**src/rtl/uart_pkg.sv**
```systemverilog
// uart_pkg: frame-level constants and FSM encoding shared by the UART transmit and receive paths.
package uart_pkg;
    localparam int DATA_WIDTH_DEF = 8;
    localparam logic PAR_EVEN = 1'b0;
    localparam logic PAR_ODD = 1'b1;
    typedef enum logic [2:0] {IDLE, START, DATA, PARITY, STOP} tx_state_t;
endpackage

```
**src/rtl/uart_tx_frame_if.sv**
```systemverilog
// uart_tx_frame_if: byte-source request bundle plus the serial line and busy status.
interface uart_tx_frame_if #(
    parameter int DATA_WIDTH = uart_pkg::DATA_WIDTH_DEF,
    parameter int PRESC_W = 6
);
    logic [DATA_WIDTH-1:0] P_DATA;
    logic Data_Valid;
    logic PAR_EN;
    logic PAR_TYPE;
    logic [PRESC_W-1:0] PRESCALE;
    logic TX_OUT;
    logic busy;
    modport master (output P_DATA, Data_Valid, PAR_EN, PAR_TYPE, PRESCALE, input TX_OUT, busy);
    modport slave (input P_DATA, Data_Valid, PAR_EN, PAR_TYPE, PRESCALE, output TX_OUT, busy);
endinterface

```
**src/rtl/uart_tx_bit_timer.sv**
```systemverilog
// uart_tx_bit_timer: counts 0..P-1 per bit, latching P on load; bit_done marks the last cycle of a bit.
module uart_tx_bit_timer #(
    parameter int PRESC_W = 6
) (
    input  logic               clk,
    input  logic               rst,
    input  logic               load,
    input  logic               run,
    input  logic [PRESC_W-1:0] prescale,
    output logic               bit_done
);
    logic [PRESC_W-1:0] cnt_q, cnt_d, lim_q, lim_d;
    assign bit_done = run && (cnt_q == lim_q);
    always_comb begin
        lim_d = load ? ((prescale == '0) ? '0 : prescale - 1'b1) : lim_q;
        cnt_d = load ? '0 : run ? (bit_done ? '0 : cnt_q + 1'b1) : cnt_q;
    end
    always_ff @(posedge clk) begin
        if (rst) begin
            cnt_q <= '0;
            lim_q <= '0;
        end else begin
            cnt_q <= cnt_d;
            lim_q <= lim_d;
        end
    end
endmodule

```
**src/rtl/uart_tx_frame.sv**
```systemverilog
// uart_tx_frame: serialises a latched byte as start, LSB-first data, optional parity and stop bits.
module uart_tx_frame
    import uart_pkg::*;
#(
    parameter int DATA_WIDTH = DATA_WIDTH_DEF,
    parameter int PRESC_W = 6
) (
    input logic CLK,
    input logic RST,
    uart_tx_frame_if.slave bus
);
    localparam int IW = (DATA_WIDTH > 1) ? $clog2(DATA_WIDTH) : 1;
    tx_state_t state_q, state_d;
    logic tx_q, tx_d, busy_q, busy_d, par_q, par_d, pen_q, pen_d;
    logic [DATA_WIDTH-1:0] sh_q, sh_d;
    logic [IW-1:0] idx_q, idx_d;
    logic load, run, bit_done;
    uart_tx_bit_timer #(.PRESC_W(PRESC_W)) u_timer (
        .clk(CLK), .rst(RST), .load(load), .run(run), .prescale(bus.PRESCALE), .bit_done(bit_done)
    );
    assign bus.TX_OUT = tx_q;
    assign bus.busy = busy_q;
    assign run = (state_q != IDLE);
    always_comb begin
        state_d = state_q;
        tx_d = tx_q;
        busy_d = busy_q;
        sh_d = sh_q;
        idx_d = idx_q;
        par_d = par_q;
        pen_d = pen_q;
        load = 1'b0;
        case (state_q)
            IDLE: begin
                tx_d = 1'b1;
                busy_d = 1'b0;
                if (bus.Data_Valid) begin
                    state_d = START;
                    tx_d = 1'b0;
                    busy_d = 1'b1;
                    sh_d = bus.P_DATA;
                    idx_d = '0;
                    par_d = (^bus.P_DATA) ^ (bus.PAR_TYPE == PAR_ODD);
                    pen_d = bus.PAR_EN;
                    load = 1'b1;
                end
            end
            START: if (bit_done) begin
                state_d = DATA;
                tx_d = sh_q[0];
                sh_d = sh_q >> 1;
                idx_d = '0;
            end
            DATA: if (bit_done) begin
                if (idx_q == IW'(DATA_WIDTH - 1)) begin
                    state_d = pen_q ? PARITY : STOP;
                    tx_d = pen_q ? par_q : 1'b1;
                end else begin
                    idx_d = idx_q + 1'b1;
                    tx_d = sh_q[0];
                    sh_d = sh_q >> 1;
                end
            end
            PARITY: if (bit_done) begin
                state_d = STOP;
                tx_d = 1'b1;
            end
            STOP: if (bit_done) begin
                state_d = IDLE;
                busy_d = 1'b0;
                tx_d = 1'b1;
            end
            default: begin
                state_d = IDLE;
                tx_d = 1'b1;
                busy_d = 1'b0;
            end
        endcase
    end
    always_ff @(posedge CLK) begin
        if (RST) begin
            state_q <= IDLE;
            tx_q <= 1'b1;
            busy_q <= 1'b0;
            sh_q <= '0;
            idx_q <= '0;
            par_q <= 1'b0;
            pen_q <= 1'b0;
        end else begin
            state_q <= state_d;
            tx_q <= tx_d;
            busy_q <= busy_d;
            sh_q <= sh_d;
            idx_q <= idx_d;
            par_q <= par_d;
            pen_q <= pen_d;
        end
    end
endmodule

```
**src/flat_wrapper.sv**
```systemverilog
// flat-port wrapper written by rule: the top's interface ports become plain ports
module uart_tx_frame_flat import uart_pkg::*;
#(
    parameter int DATA_WIDTH = DATA_WIDTH_DEF,
    parameter int PRESC_W = 6
)
  (CLK, RST, bus_P_DATA, bus_Data_Valid, bus_PAR_EN, bus_PAR_TYPE, bus_PRESCALE, bus_TX_OUT, bus_busy);
  uart_tx_frame_if #(.DATA_WIDTH(DATA_WIDTH), .PRESC_W(PRESC_W)) bus_i ();
  input logic CLK;
  input logic RST;
  input wire logic [$bits(bus_i.P_DATA)-1:0] bus_P_DATA;
  input wire logic [$bits(bus_i.Data_Valid)-1:0] bus_Data_Valid;
  input wire logic [$bits(bus_i.PAR_EN)-1:0] bus_PAR_EN;
  input wire logic [$bits(bus_i.PAR_TYPE)-1:0] bus_PAR_TYPE;
  input wire logic [$bits(bus_i.PRESCALE)-1:0] bus_PRESCALE;
  output wire logic [$bits(bus_i.TX_OUT)-1:0] bus_TX_OUT;
  output wire logic [$bits(bus_i.busy)-1:0] bus_busy;
  assign bus_i.P_DATA = bus_P_DATA;
  assign bus_i.Data_Valid = bus_Data_Valid;
  assign bus_i.PAR_EN = bus_PAR_EN;
  assign bus_i.PAR_TYPE = bus_PAR_TYPE;
  assign bus_i.PRESCALE = bus_PRESCALE;
  assign bus_TX_OUT = bus_i.TX_OUT;
  assign bus_busy = bus_i.busy;
  uart_tx_frame #(.DATA_WIDTH(DATA_WIDTH), .PRESC_W(PRESC_W)) u_core (.CLK(CLK), .RST(RST), .bus(bus_i));
endmodule
```
**config.mk**
```make
export PLATFORM = asap7
export DESIGN_NAME = uart_tx_frame_flat
export DESIGN_NICKNAME = d
export VERILOG_FILES = /design/src/rtl/uart_pkg.sv /design/src/rtl/uart_tx_frame_if.sv /design/src/rtl/uart_tx_bit_timer.sv /design/src/rtl/uart_tx_frame.sv /design/src/flat_wrapper.sv
export SDC_FILE = /design/constraint.sdc
export NUM_CORES = 1
export LEC_CHECK = 0
export ABC_AREA = 1
export CORE_MARGIN = 2
export CORE_UTILIZATION = 45
export CORNER = TC
export CTS_BUF_LIST = BUFx8_ASAP7_75t_R
export DETAILED_ROUTE_END_ITERATION = 7
export DONT_BUFFER_PORTS = 1
export SLEW_MARGIN = 20
export SYNTH_ARGS = -nofsm -noshare
export SYNTH_HDL_FRONTEND = slang
export SYNTH_SLANG_ARGS = --single-unit
```
**constraint.sdc**
```tcl
# times in ps, capacitances in fF
create_clock -name CLK -period 225 [get_ports CLK]
set_clock_uncertainty 10 [all_clocks]
set_input_delay 0 -clock CLK [delete_from_list [all_inputs] [get_ports CLK]]
set_output_delay 0 -clock CLK [all_outputs]
set_load 10 [all_outputs]
```
==> results of run 1 <==
==> synth_stat cells (2+ instances only) <==
library cell / count
INVx1: 38
DFFHQNx1: 30
OAI21x1: 28
AOI21x1: 23
NAND3x1: 22
NAND2x1: 18
NOR2x1: 18
XOR2x2: 13
XNOR2x2: 8
AND3x1: 6
AO21x1: 5
BUFx6f: 5
NAND3x2: 5
OAI22x1: 5
AND2x2: 3
OR3x1: 3
AND2x4: 2
BUFx12f: 2
BUFx3: 2
INVx3: 2
NAND2x2: 2
NOR2x2: 2
OA21x2: 2
==> per-layer routing <==
metal / track usage, % / wire [µm] / vias up
M1: - / - / 960
M2: 11.2 / 260 / 1221
M3: 8.56 / 262 / 87
M4: 2.24 / 58 / 9
M5: 1.23 / 11 / 0
M6: 0 / 0 / 0
M7: 0 / 0 / -
==> final timing paths <==
kind | slack (ps) | end
hold / removal | -63 | u_core.u_timer.lim_q[4]
hold reg to reg | 54 | u_core.bus.TX_OUT
setup reg to reg | -14 | u_core.u_timer.cnt_q[1]
setup / recovery | -14 | u_core.u_timer.cnt_q[1]
==> metrics by stage <==
stage | setup slack [ps] | setup TNS (ps) | utilization (%) | instance area, µm²
after global placement | -15.9 | -305 | 53.9 | 38.7
after CTS | -13.1 | -246 | 59.1 | 42.4
after global routing | -21.7 | -394 | 59.7 | 42.9
after floorplan | -29.7 | -496 | - | 33.9
after detailed placement | -17.5 | -318 | 53.9 | 38.7
final | -13.6 | -197 | 59.7 | 42.9
==> sequential cells by signal (all words and copies together) (netlist names) <==
name and count:
u_core.u_timer.cnt_q 6, u_core.bus.busy 1, u_core.pen_q 1, u_core.u_timer.lim_q 6, u_core.bus.TX_OUT 1, u_core.par_q 1, u_core.sh_q 8, u_core.idx_q 3
u_core.state_q 3
==> placed cells by master, fill, tap and decap left out, types with 13 or more instances in the layout <==
cell	netlist	layout
AOI21x1	23	23
BUFx2	1	26
BUFx3	2	39
DFFHQNx1	30	30
INVx1	38	36
NAND2x1	18	17
NAND3x1	22	22
NOR2x1	18	15
OAI21x1	28	28
XOR2x2	13	13
==> critical path: cells and delay by family (launching register included) <==
family | cells | cell delay [ps]
buffers and inverters | 1 | 28
and+or+nand+nor | 5 | 132
DFF | 1 | 53
==> repair_timing <==
| item | 4_1_cts | 5_1_grt |
|---|---|---|
| resized for setup | 4 | 4 |
| setup endpoints to repair | 22 | 28 |
| endpoints found under the hold margin | 30 | 23 |
| pin swaps | 12 | 10 |
| setup buffers | 4 | 3 |
| gates cloned | 0 | 0 |
==> logic make-up (layout without fill, tap and decap cells) <==
group           Yosys count  count (layout)  share of synthesized area (%)
flops                    30              30                           25.8
xor+xnor                 21              21                           9.95
compound gates           66              66                           22.8
buf+inv                  53             128                           10.6
simple gates             83              83                           30.8
==> layout make-up <==
| class | instances | area, µm² |
|---|---|---|
| Fill cell | 372 | 29.0 |
| Multi-Input combinational cell | 170 | 21.8 |
| Sequential cell | 30 | 8.75 |
| Timing Repair Buffer | 77 | 7.17 |
| Inverter | 43 | 2.19 |
| Tap cell | 62 | 1.81 |
| Clock buffer | 6 | 1.05 |
| Clock inverter | 2 | 0.102 |
==> power breakdown <==
| part | internal, W | switching, W |
|---|---|---|
| registers | 0.000223 | 0.0000235 |
| logic | 0.000286 | 0.000375 |
| clock network | 0.0000921 | 0.0000596 |
| total | 0.000601 | 0.000458 |
==> run metrics, run 1 <==
status finished with violations; failing checks negative hold slack, negative setup slack; Initial Util 47.1%; share of the synthesized area in the top cell type 25.8%; Area Overhead vs Synth 26.7%; share of cells above drive strength 1 between 40% and 50%; number of global-route vias before repair 2182; die area between 150 and 200 µm²; Syn Inst Count between 200 and 300; WS Path Type reg2reg; I/O pins 21; worst min path class in2reg; Layout Cells excl Fill about 400; worst reg2reg startpoint u_core.state_q[0]; post-DP HPWL between 400 and 500 µm; CTS buffer count 5; first-pass GRT wire length 1030 µm; initial drt markers 39; total of max-cap violations 0; CTS sink cnt 30; final worst setup slack -13.6 ps; Hold Buf Count CTS 27; clk root buf BUFx8; Max transition margin 82.7%; dominant cells by area after synthesis DFFHQNx1 26%, NAND3x1 10%, OAI21x1 9.6%; Setup crit start kind flop; final hold vios 23; drt pass-1 iters 4; asr flop ratio synth 0%; total core area ~72 µm²; Final #Nets about 350; most used cell, CP NAND3x2; max-slew violations 0; Final Hold Slack -63.1 ps; total grt overflow 0; VDD IR-drop max around 0.0077 V; Yosys Warn Count 1; Cell Pwr Density between 20000 and 25000 nW/µm²; fmax 4190 MHz; crit-path cells BUFx6f, NAND3x2, NAND3x2, NOR2x1, NOR2x2, AND3x1; unrepaired setup endpoints after global routing yes; Syn Nets about 270; Synth Register Bits 30; ys flop type DFFHQNx1; post-route clock period utilization 106%; CP Capture Type flop; H-tree depth 2; largest net degree at the start of global routing 20; post-route ant nets 0; post-synthesis sequential area ratio approximately 26%; slowest CP cell DFFHQNx1; hold wc startpoint RST; Lkg Pwr approximately 39 nW; number of antenna repair diodes 0; worst setup path start u_core.state_q[0]; Vias 2277; DIE HEIGHT 12.7 µm; crit-path max cell delay around 53 ps; CTS clk-pin slew, worst paths roughly 14 ps; WL final ~590 µm; Worst-Skew Late Latency 47 ps; CP arrival 264 ps; row cnt 31; placed cell count 349; R2R cell count 6; RePlAce Congestion 0.553; min Tclk post-route roughly 240 ps; Setup Viol. Count Final 23; residual DRC count 0; CTS Buffer Depth 2; # port buffers 0; CTS tree built; post-synth cell types 32; Max FO, Critical Path 6; post-synthesis cell type with the largest combined area DFFHQNx1; Avg Cell Area, Syn ~0.13 µm²; vias per cell slightly below 6; Worst Tran Pin Value 55.3 ps; synthesized cell area roughly 34 µm²; final total power between 0.001 and 0.0015 W; Total Routing Usage GR roughly 4.7%; Routed WL per cell around 1.5 µm; Critical Path RT approximately 250 ps; die span in x approximately 13 µm; Hold Path Stages 1
Power figures use the tool's default switching activity.
==> run 2: changes to the inputs <==
--- a/config.mk
+++ b/config.mk
@@ -5,7 +5,7 @@
 export SDC_FILE = /design/constraint.sdc
 export NUM_CORES = 1
 export LEC_CHECK = 0
-export ABC_AREA = 1
+export ABC_AREA = 0
 export CORE_MARGIN = 2
 export CORE_UTILIZATION = 45
 export CORNER = TC
==> run 2 against run 1 <==
The run ends with negative setup slack unresolved. Fmax decreased by 9.3%. Flip-flop and latch count unchanged. Wire length decreased by 5.7%. Register-to-register slack got worse by 24 ps. Hold slack improved by 65 ps. Critical path depth decreased by 1. Power decreased by 4.0%. Synthesized cell count decreased by 26%. First-iteration DRC count increased by 41%. Combinational power decreased by 8.3%. Global-route usage increased by 0.45 points. Area after synthesis decreased by 23%. Largest power group unchanged. Highest routed layer unchanged.
==> run metrics, run 2 <==
final worst setup slack -38.0 ps (-24.4 ps); commonest non-fill, non-tap cell in the layout BUFx2; Cell Pwr Density 28100 nW/µm² (+14%); final total power 0.00102 W (-4.0%); number of antenna repair diodes 0 (unchanged); Worst Path Buf+Inv 0 (-1); Syn Inst Count 188 (-26%); first-pass GRT wire length 921 µm (-10%); synthesized cell area 25.9 µm² (-23%); CTS Buffer Depth 2 (unchanged); ys flop type DFFHQNx1; die span in x 11.6 µm (-8.6%); total core area 54.7 µm² (-24%); CP Capture Type flop; failing checks negative setup slack; main combinational cell family by area after synthesis compound AO/OA/AOI/OAI gates; Vias 2093 (-8.1%); switching portion of total power 37.5% (-5.8 points); Crit path max-delay family simple AND/OR/NAND/NOR gates; design area 36.2 µm² (-16%); crit-path max cell delay 74 ps (+21 ps); CTS clk-pin slew, worst paths 14 ps (about the same); post-synthesis simple-gate area fraction 23.1% (-7.7 points); Synth top cells by count 30 x DFFHQNx1, 17 x NAND2x1, 13 x INVx1; I/O pins 21 (unchanged); Final Hold Slack 1.76 ps (+64.8 ps); post-route ant nets 0 (unchanged); dominant cells by area after synthesis DFFHQNx1 34%, XNOR2x2 7.4%, NAND2x1 5.7%; Max FO, Critical Path 6 (unchanged); post-DP HPWL 390 µm (-14%); total grt overflow 0 (unchanged); RePlAce Congestion 0.571 (+3.2%); row cnt 27 (-13%); Biggest register u_core.sh_q; # port buffers 0 (unchanged); VDD IR-drop max 0.00723 V (-5.5%); Hold Path Stages 5 (+4); final hold vios 0 (-100%); die area 134 µm² (-16%); P_sw 0.000381 W (-17%); CP arrival 288 ps (+24 ps); asr flop ratio synth 0% (unchanged); residual DRC count 0 (unchanged); slowest CP cell DFFHQNx2; Final #Nets 301 (-13%); Routed WL per cell 1.66 µm (+9.1%); WL final 559 µm (-5.7%); post-synthesis adder-cell area fraction 0% (unchanged); Syn Nets 207 (-24%); setup tns final -657 ps (-460 ps); most frequent cell after synthesis DFFHQNx1; worst min path class in2reg; DIE HEIGHT 11.6 µm (-8.6%); fill cell count 276 (-26%); Initial Util 47.3% (+0.24 points); share of cells above drive strength 1 57.6% (+16 points); CTS sink cnt 30 (unchanged); total of max-cap violations 0 (unchanged); post-synthesis cell type with the largest combined area DFFHQNx1; Worst Tran Pin Value 100 ps (+45.1 ps); Setup crit start kind flop; initial drt markers 55 (+41%); min Tclk post-route 263 ps (+24.4 ps); Synth Register Bits 30 (unchanged); drt pass-1 iters 2 (-2); WS Path Type reg2reg; placed cell count 277 (-21%); Total Routing Usage GR 5.19% (+0.45 points); vias per cell 6.21 (+6.4%); largest net degree at the start of global routing 16 (-20%); P_int 0.000636 W (+5.9%); Lkg Pwr 33.9 nW (-14%); Worst-Skew Late Latency 47 ps (about the same); instance area at placement 30.7 µm² (-21%); unrepaired setup endpoints after global routing yes; fmax 3800 MHz (-9.3%); Max transition margin 68.6% (-14 points); Clock Power Share 14.8% (+0.5 points); share of the synthesized area in the top cell type 33.8% (+7.9 points); Layout Cells excl Fill 337 (-14%); number of global-route vias before repair 2076 (-4.9%); Yosys Warn Count 1 (unchanged); Area Overhead vs Synth 39.6%; crit-path cells AND3x1, OR3x2, OR4x1, XOR2x2, AND3x2; combinational share of power 59.6% (-2.8 points); post-synthesis sequential area ratio 33.8% (+7.9 points); commonest non-fill, non-tap cells in the layout 45 x BUFx2, 43 x BUFx3, 29 x DFFHQNx1, 15 x NAND2x1; clk root buf BUFx8; Largest register FFs 8 (unchanged); post-synth cell types 33 (+3.1%); top flop regs u_core.sh_q x8, u_core.u_timer.cnt_q x6, u_core.u_timer.lim_q x6; H-tree depth 2 (unchanged); R2R cell count 5 (-1); max-slew violations 0 (unchanged); Setup Viol. Count Final 27 (+17%); CTS tree built; post-route clock period utilization 117% (+11 points); Critical Path RT 250 ps (about the same); CTS buffer count 5 (unchanged); Seq pwr share 25.6% (+2.3 points); status finished with violations; Avg Cell Area, Syn 0.138 µm² (+3.0%); post-synthesis xor/xnor area fraction 11.8% (+1.8 points); Compound-Gate Fraction of Synth Area 25.8% (+3.0 points); CP Depth 5 (-1)
==> run 2: final timing paths <==
check / startpoint / endpoint / slack (ps)
max: u_core.state_q[0] / u_core.u_timer.cnt_q[5] / -38
min: bus_PRESCALE[4] / u_core.u_timer.lim_q[5] / 2
min reg2reg: u_core.sh_q[3] / u_core.sh_q[3] / 51
max reg2reg: u_core.state_q[0] / u_core.u_timer.cnt_q[5] / -38
==> run 2: logic make-up after synthesis <==
family | count (synthesis)
flip-flops | 30
XOR/XNOR | 19
AO/OA/AOI/OAI | 53
AND/OR/NAND/NOR | 64
buffers and inverters | 22
==> run 2: power groups by stage <==
stage | combinational, W | sequential (W) | clock, W
final | 0.000606 | 0.000260 | 0.000150
after global routing | 0.000631 | 0.000262 | 0.000158
after CTS | 0.000587 | 0.000260 | 0.000152
after detailed placement | 0.000539 | 0.000265 | 0
after global placement | 0.000534 | 0.000265 | 0
after floorplan | 0.000417 | 0.000261 | 0
==> run 2: final cells by class <==
cell class | count | area [µm²] | share of cell area, %
Sequential cell | 30 | 8.76 | 24.2
Clock inverter | 2 | 0.102 | 0.282
Multi-Input combinational cell | 138 | 16.2 | 44.8
Inverter | 13 | 0.598 | 1.65
Timing Repair Buffer | 94 | 7.89 | 21.8
Clock buffer | 6 | 1.05 | 2.90
Tap cell | 54 | 1.57 | 4.35
==> run 2: worst min-delay path, delay by kind of cell <==
family	cells	cell delay (ps)
compound gates	1	9
buf+inv	2	34
simple gates	2	27
==> run 2: metrics by stage <==
| step | setup slack (ps) | util (%) |
|---|---|---|
| after global placement | -42.1 | 56.2 |
| after detailed placement | -47.2 | 56.2 |
| final | -38.0 | 66.1 |
| after global routing | -43.1 | 66.1 |
| after floorplan | -62.7 | - |
| after CTS | -37.8 | 65.5 |
==> run 2: repair_timing <==
item / 4_1_cts / 5_1_grt
endpoints found under the setup margin: 30 / 29
hold buffers: 45 / 0
setup buffers: 2 / 4
gates resized for setup: 11 / 1
endpoints found under the hold margin: 30 / 0
gates cloned: 2 / 0
pin swaps: 8 / 9
==> run 2: per-layer routing <==
metal | wire length (µm) | vias to the layer above | part of all wire (%) | global-route usage (%)
M3 | 267 | 98 | 48 | 10.5
M7 | 0 | - | 0 | 0
M1 | - | 863 | - | -
M6 | 0 | 0 | 0 | 0
M2 | 220 | 1116 | 39 | 10.9
M4 | 48 | 16 | 8.6 | 1.83
M5 | 22 | 0 | 3.9 | 2.03
==> run 3: changes to the inputs <==
--- a/config.mk
+++ b/config.mk
@@ -7,11 +7,12 @@
 export LEC_CHECK = 0
 export ABC_AREA = 0
 export CORE_MARGIN = 2
-export CORE_UTILIZATION = 45
+export CORE_UTILIZATION = 58
 export CORNER = TC
 export CTS_BUF_LIST = BUFx8_ASAP7_75t_R
 export DETAILED_ROUTE_END_ITERATION = 7
 export DONT_BUFFER_PORTS = 1
+export PLACE_DENSITY = 0.78
 export SLEW_MARGIN = 20
 export SYNTH_ARGS = -nofsm -noshare
 export SYNTH_HDL_FRONTEND = slang
==> run 3 against run 2 <==
Sequential power rose by 2%. Wire length increased by 53%. Clock-buffer cell count rose by 2. Via count up 22%. Clock power grew 22%. Setup slack worse by 14 ps. Cell count rose by 0.30%. Final area up 2.5%. The run still ends with negative setup slack unresolved. Critical path depth rose by 1.
==> run metrics, run 3 (same netlist as run 2, synthesis figures left out) <==
die area 114 µm² (-15%); Max FO, Critical Path 5 (-1); CTS buffer count 5 (unchanged); failing checks negative setup slack; combinational share of power 60.9% (+1.3 points); total of max-cap violations 0 (unchanged); Clock Power Share 16.0% (+1.2 points); drt pass-1 iters 4 (+2); fill cell count 139 (-50%); top flop regs u_core.sh_q x8, u_core.u_timer.cnt_q x6, u_core.u_timer.lim_q x6; Max transition margin 63.8% (-4.8 points); fmax 3610 MHz (-5.0%); number of global-route vias before repair 2258 (+8.8%); WS Path Type reg2reg; VDD IR-drop max 0.00643 V (-11%); post-DP HPWL 411 µm (+5.4%); commonest non-fill, non-tap cell in the layout BUFx3; Total Routing Usage GR 8.20% (+3.0 points); Highest Signal Layer M5; Area Overhead vs Synth 43.1%; switching portion of total power 38.2% (+0.71 points); Routed WL per cell 2.53 µm (+52%); post-route clock period utilization 123% (+6.1 points); Lkg Pwr 35.5 nW (+4.9%); Vias 2543 (+22%); FF+latch area 8.76 µm² (unchanged); Worst-Skew Late Latency 48 ps (about the same); Final Hold Slack 7.70 ps (+5.94 ps); CP arrival 297 ps (+9 ps); RePlAce Congestion 0.526 (-7.8%); commonest non-fill, non-tap cells in the layout 51 x BUFx3, 44 x BUFx2, 29 x DFFHQNx1, 13 x NAND2x1; residual DRC count 0 (unchanged); Hold Path Stages 5 (unchanged); Core Util, Final 86.9% (+21 points); reg2reg setup slack -52 ps (-14 ps); status finished with violations; I/O pins 21 (unchanged); DIE HEIGHT 10.7 µm (-7.8%); clk root buf BUFx8; post-route ant nets 0 (unchanged); hold wc startpoint bus_PRESCALE[3]; R2R cell count 6 (+1); P_int 0.000707 W (+11%); Initial Util 60.7% (+13 points); Biggest register u_core.sh_q; CTS clk-pin slew, worst paths 15 ps (about the same); largest net degree at the start of global routing 16 (unchanged); Setup Viol. Count Final 30 (+11%); Critical Path RT 245 ps (-5 ps); WL final 855 µm (+53%); CP Capture Type flop; instance area at placement 30.8 µm² (+0.19%); max-slew violations 0 (unchanged); P_sw 0.000437 W (+15%); M3 wire length 433 µm (+62%); design area 37.1 µm² (+2.5%); Multi-input gate area 16.2 µm² (+0.36%); first-pass GRT wire length 1170 µm (+27%); total grt overflow 0 (unchanged); Seq pwr share 23.1% (-2.5 points); CTS tree built; number of antenna repair diodes 0 (unchanged); min Tclk post-route 277 ps (+13.8 ps); Setup crit start kind flop; M4 routed WL 109 µm (+130%); final worst setup slack -51.8 ps (-13.8 ps); CTS sink cnt 30 (unchanged); H-tree depth 2 (unchanged); CTS Buffer Depth 2 (unchanged); die span in x 10.7 µm (-7.8%); share of cells above drive strength 1 59.0% (+1.4 points); wire length on M2 271 µm (+23%); setup tns final -1059 ps (-402 ps); Largest register FFs 8 (unchanged); initial drt markers 37 (-33%); Worst Tran Pin Value 116 ps (+15.4 ps); total core area 42.7 µm² (-22%); Final #Nets 308 (+2.3%); final hold vios 0 (unchanged); # port buffers 0 (unchanged); worst reg2reg startpoint u_core.state_q[2]; Cell Pwr Density 30800 nW/µm² (+9.7%); worst setup path start u_core.state_q[2]; row cnt 24 (-11%); unrepaired setup endpoints after global routing yes; vias per cell 7.52 (+21%); worst min path class in2reg
run 3: cell types whose count changed in the layout (fill, tap and decap cells not counted):
| cell | change |
|---|---|
| AND4x1 | +1 |
| BUFx6f | +2 |
| BUFx4f | -1 |
| INVx2 | -2 |
| AND4x2 | -1 |
| BUFx3 | +8 |
| NAND2x1 | -2 |
| AND3x2 | -1 |
| BUFx8 | +2 |
| BUFx2 | -1 |
| AND3x4 | +1 |
| NAND2x2 | +1 |
run 3: what timing repair did:
| item | CTS | global route |
|---|---|---|
| endpoints found under the setup margin | 30 | 30 |
| gates cloned | 1 | 0 |
| endpoints found under the hold margin | 29 | 0 |
| hold buffers | 44 | 0 |
| resized for setup | 9 | 3 |
| setup buffers | 8 | 4 |
| pin swaps | 9 | 2 |
run 3: final cells by class:
class                      count  area share (%)
sequential                    30            23.6
tap                           48            3.78
multi-input combinational    137            43.8
timing repair buffer         102            23.4
inverter                      13            1.57
clock buffer                   8            3.78
run 3: path summary, 6_finish.rpt:
check / to
setup / recovery: u_core.sh_q[1]
hold / removal: u_core.u_timer.lim_q[3]
setup reg to reg: u_core.sh_q[1]
hold reg to reg: u_core.sh_q[6]
run 3: power by group through the flow:
stage / logic (W) / registers (W) / clock network, W
2_1_floorplan: 0.000417 / 0.000261 / 0
3_3_place_gp: 0.000556 / 0.000263 / 0
3_5_place_dp: 0.000569 / 0.000264 / 0
4_1_cts: 0.000637 / 0.000261 / 0.000179
5_1_grt: 0.000707 / 0.000265 / 0.000187
6_report: 0.000696 / 0.000264 / 0.000183
run 3: routing by layer:
| metal | GRT usage, % | vias up |
|---|---|---|
| M1 | - | 876 |
| M2 | 16.2 | 1349 |
| M3 | 17.3 | 268 |
| M4 | 3.80 | 50 |
| M5 | 2.36 | 0 |
| M6 | 0 | 0 |
| M7 | 0 | - |
run 3: critical path, cell delays in order (launching register included):
cell and delay, ps:
DFFHQNx1 69, BUFx3 32, INVx2 10, OR3x1 39, OA21x2 37, OA211x2 42
AOI221x1 17
run 3: through the flow:
stage | setup slack [ps] | std cells | total power, W
2_1_floorplan | -62.7 | 188 | 0.000678
3_3_place_gp | -39.8 | 273 | 0.000819
3_5_place_dp | -44.0 | 273 | 0.000833
4_1_cts | -39.3 | 334 | 0.00108
5_1_grt | -51.1 | 338 | 0.00116
6_report | -51.8 | 338 | 0.00114
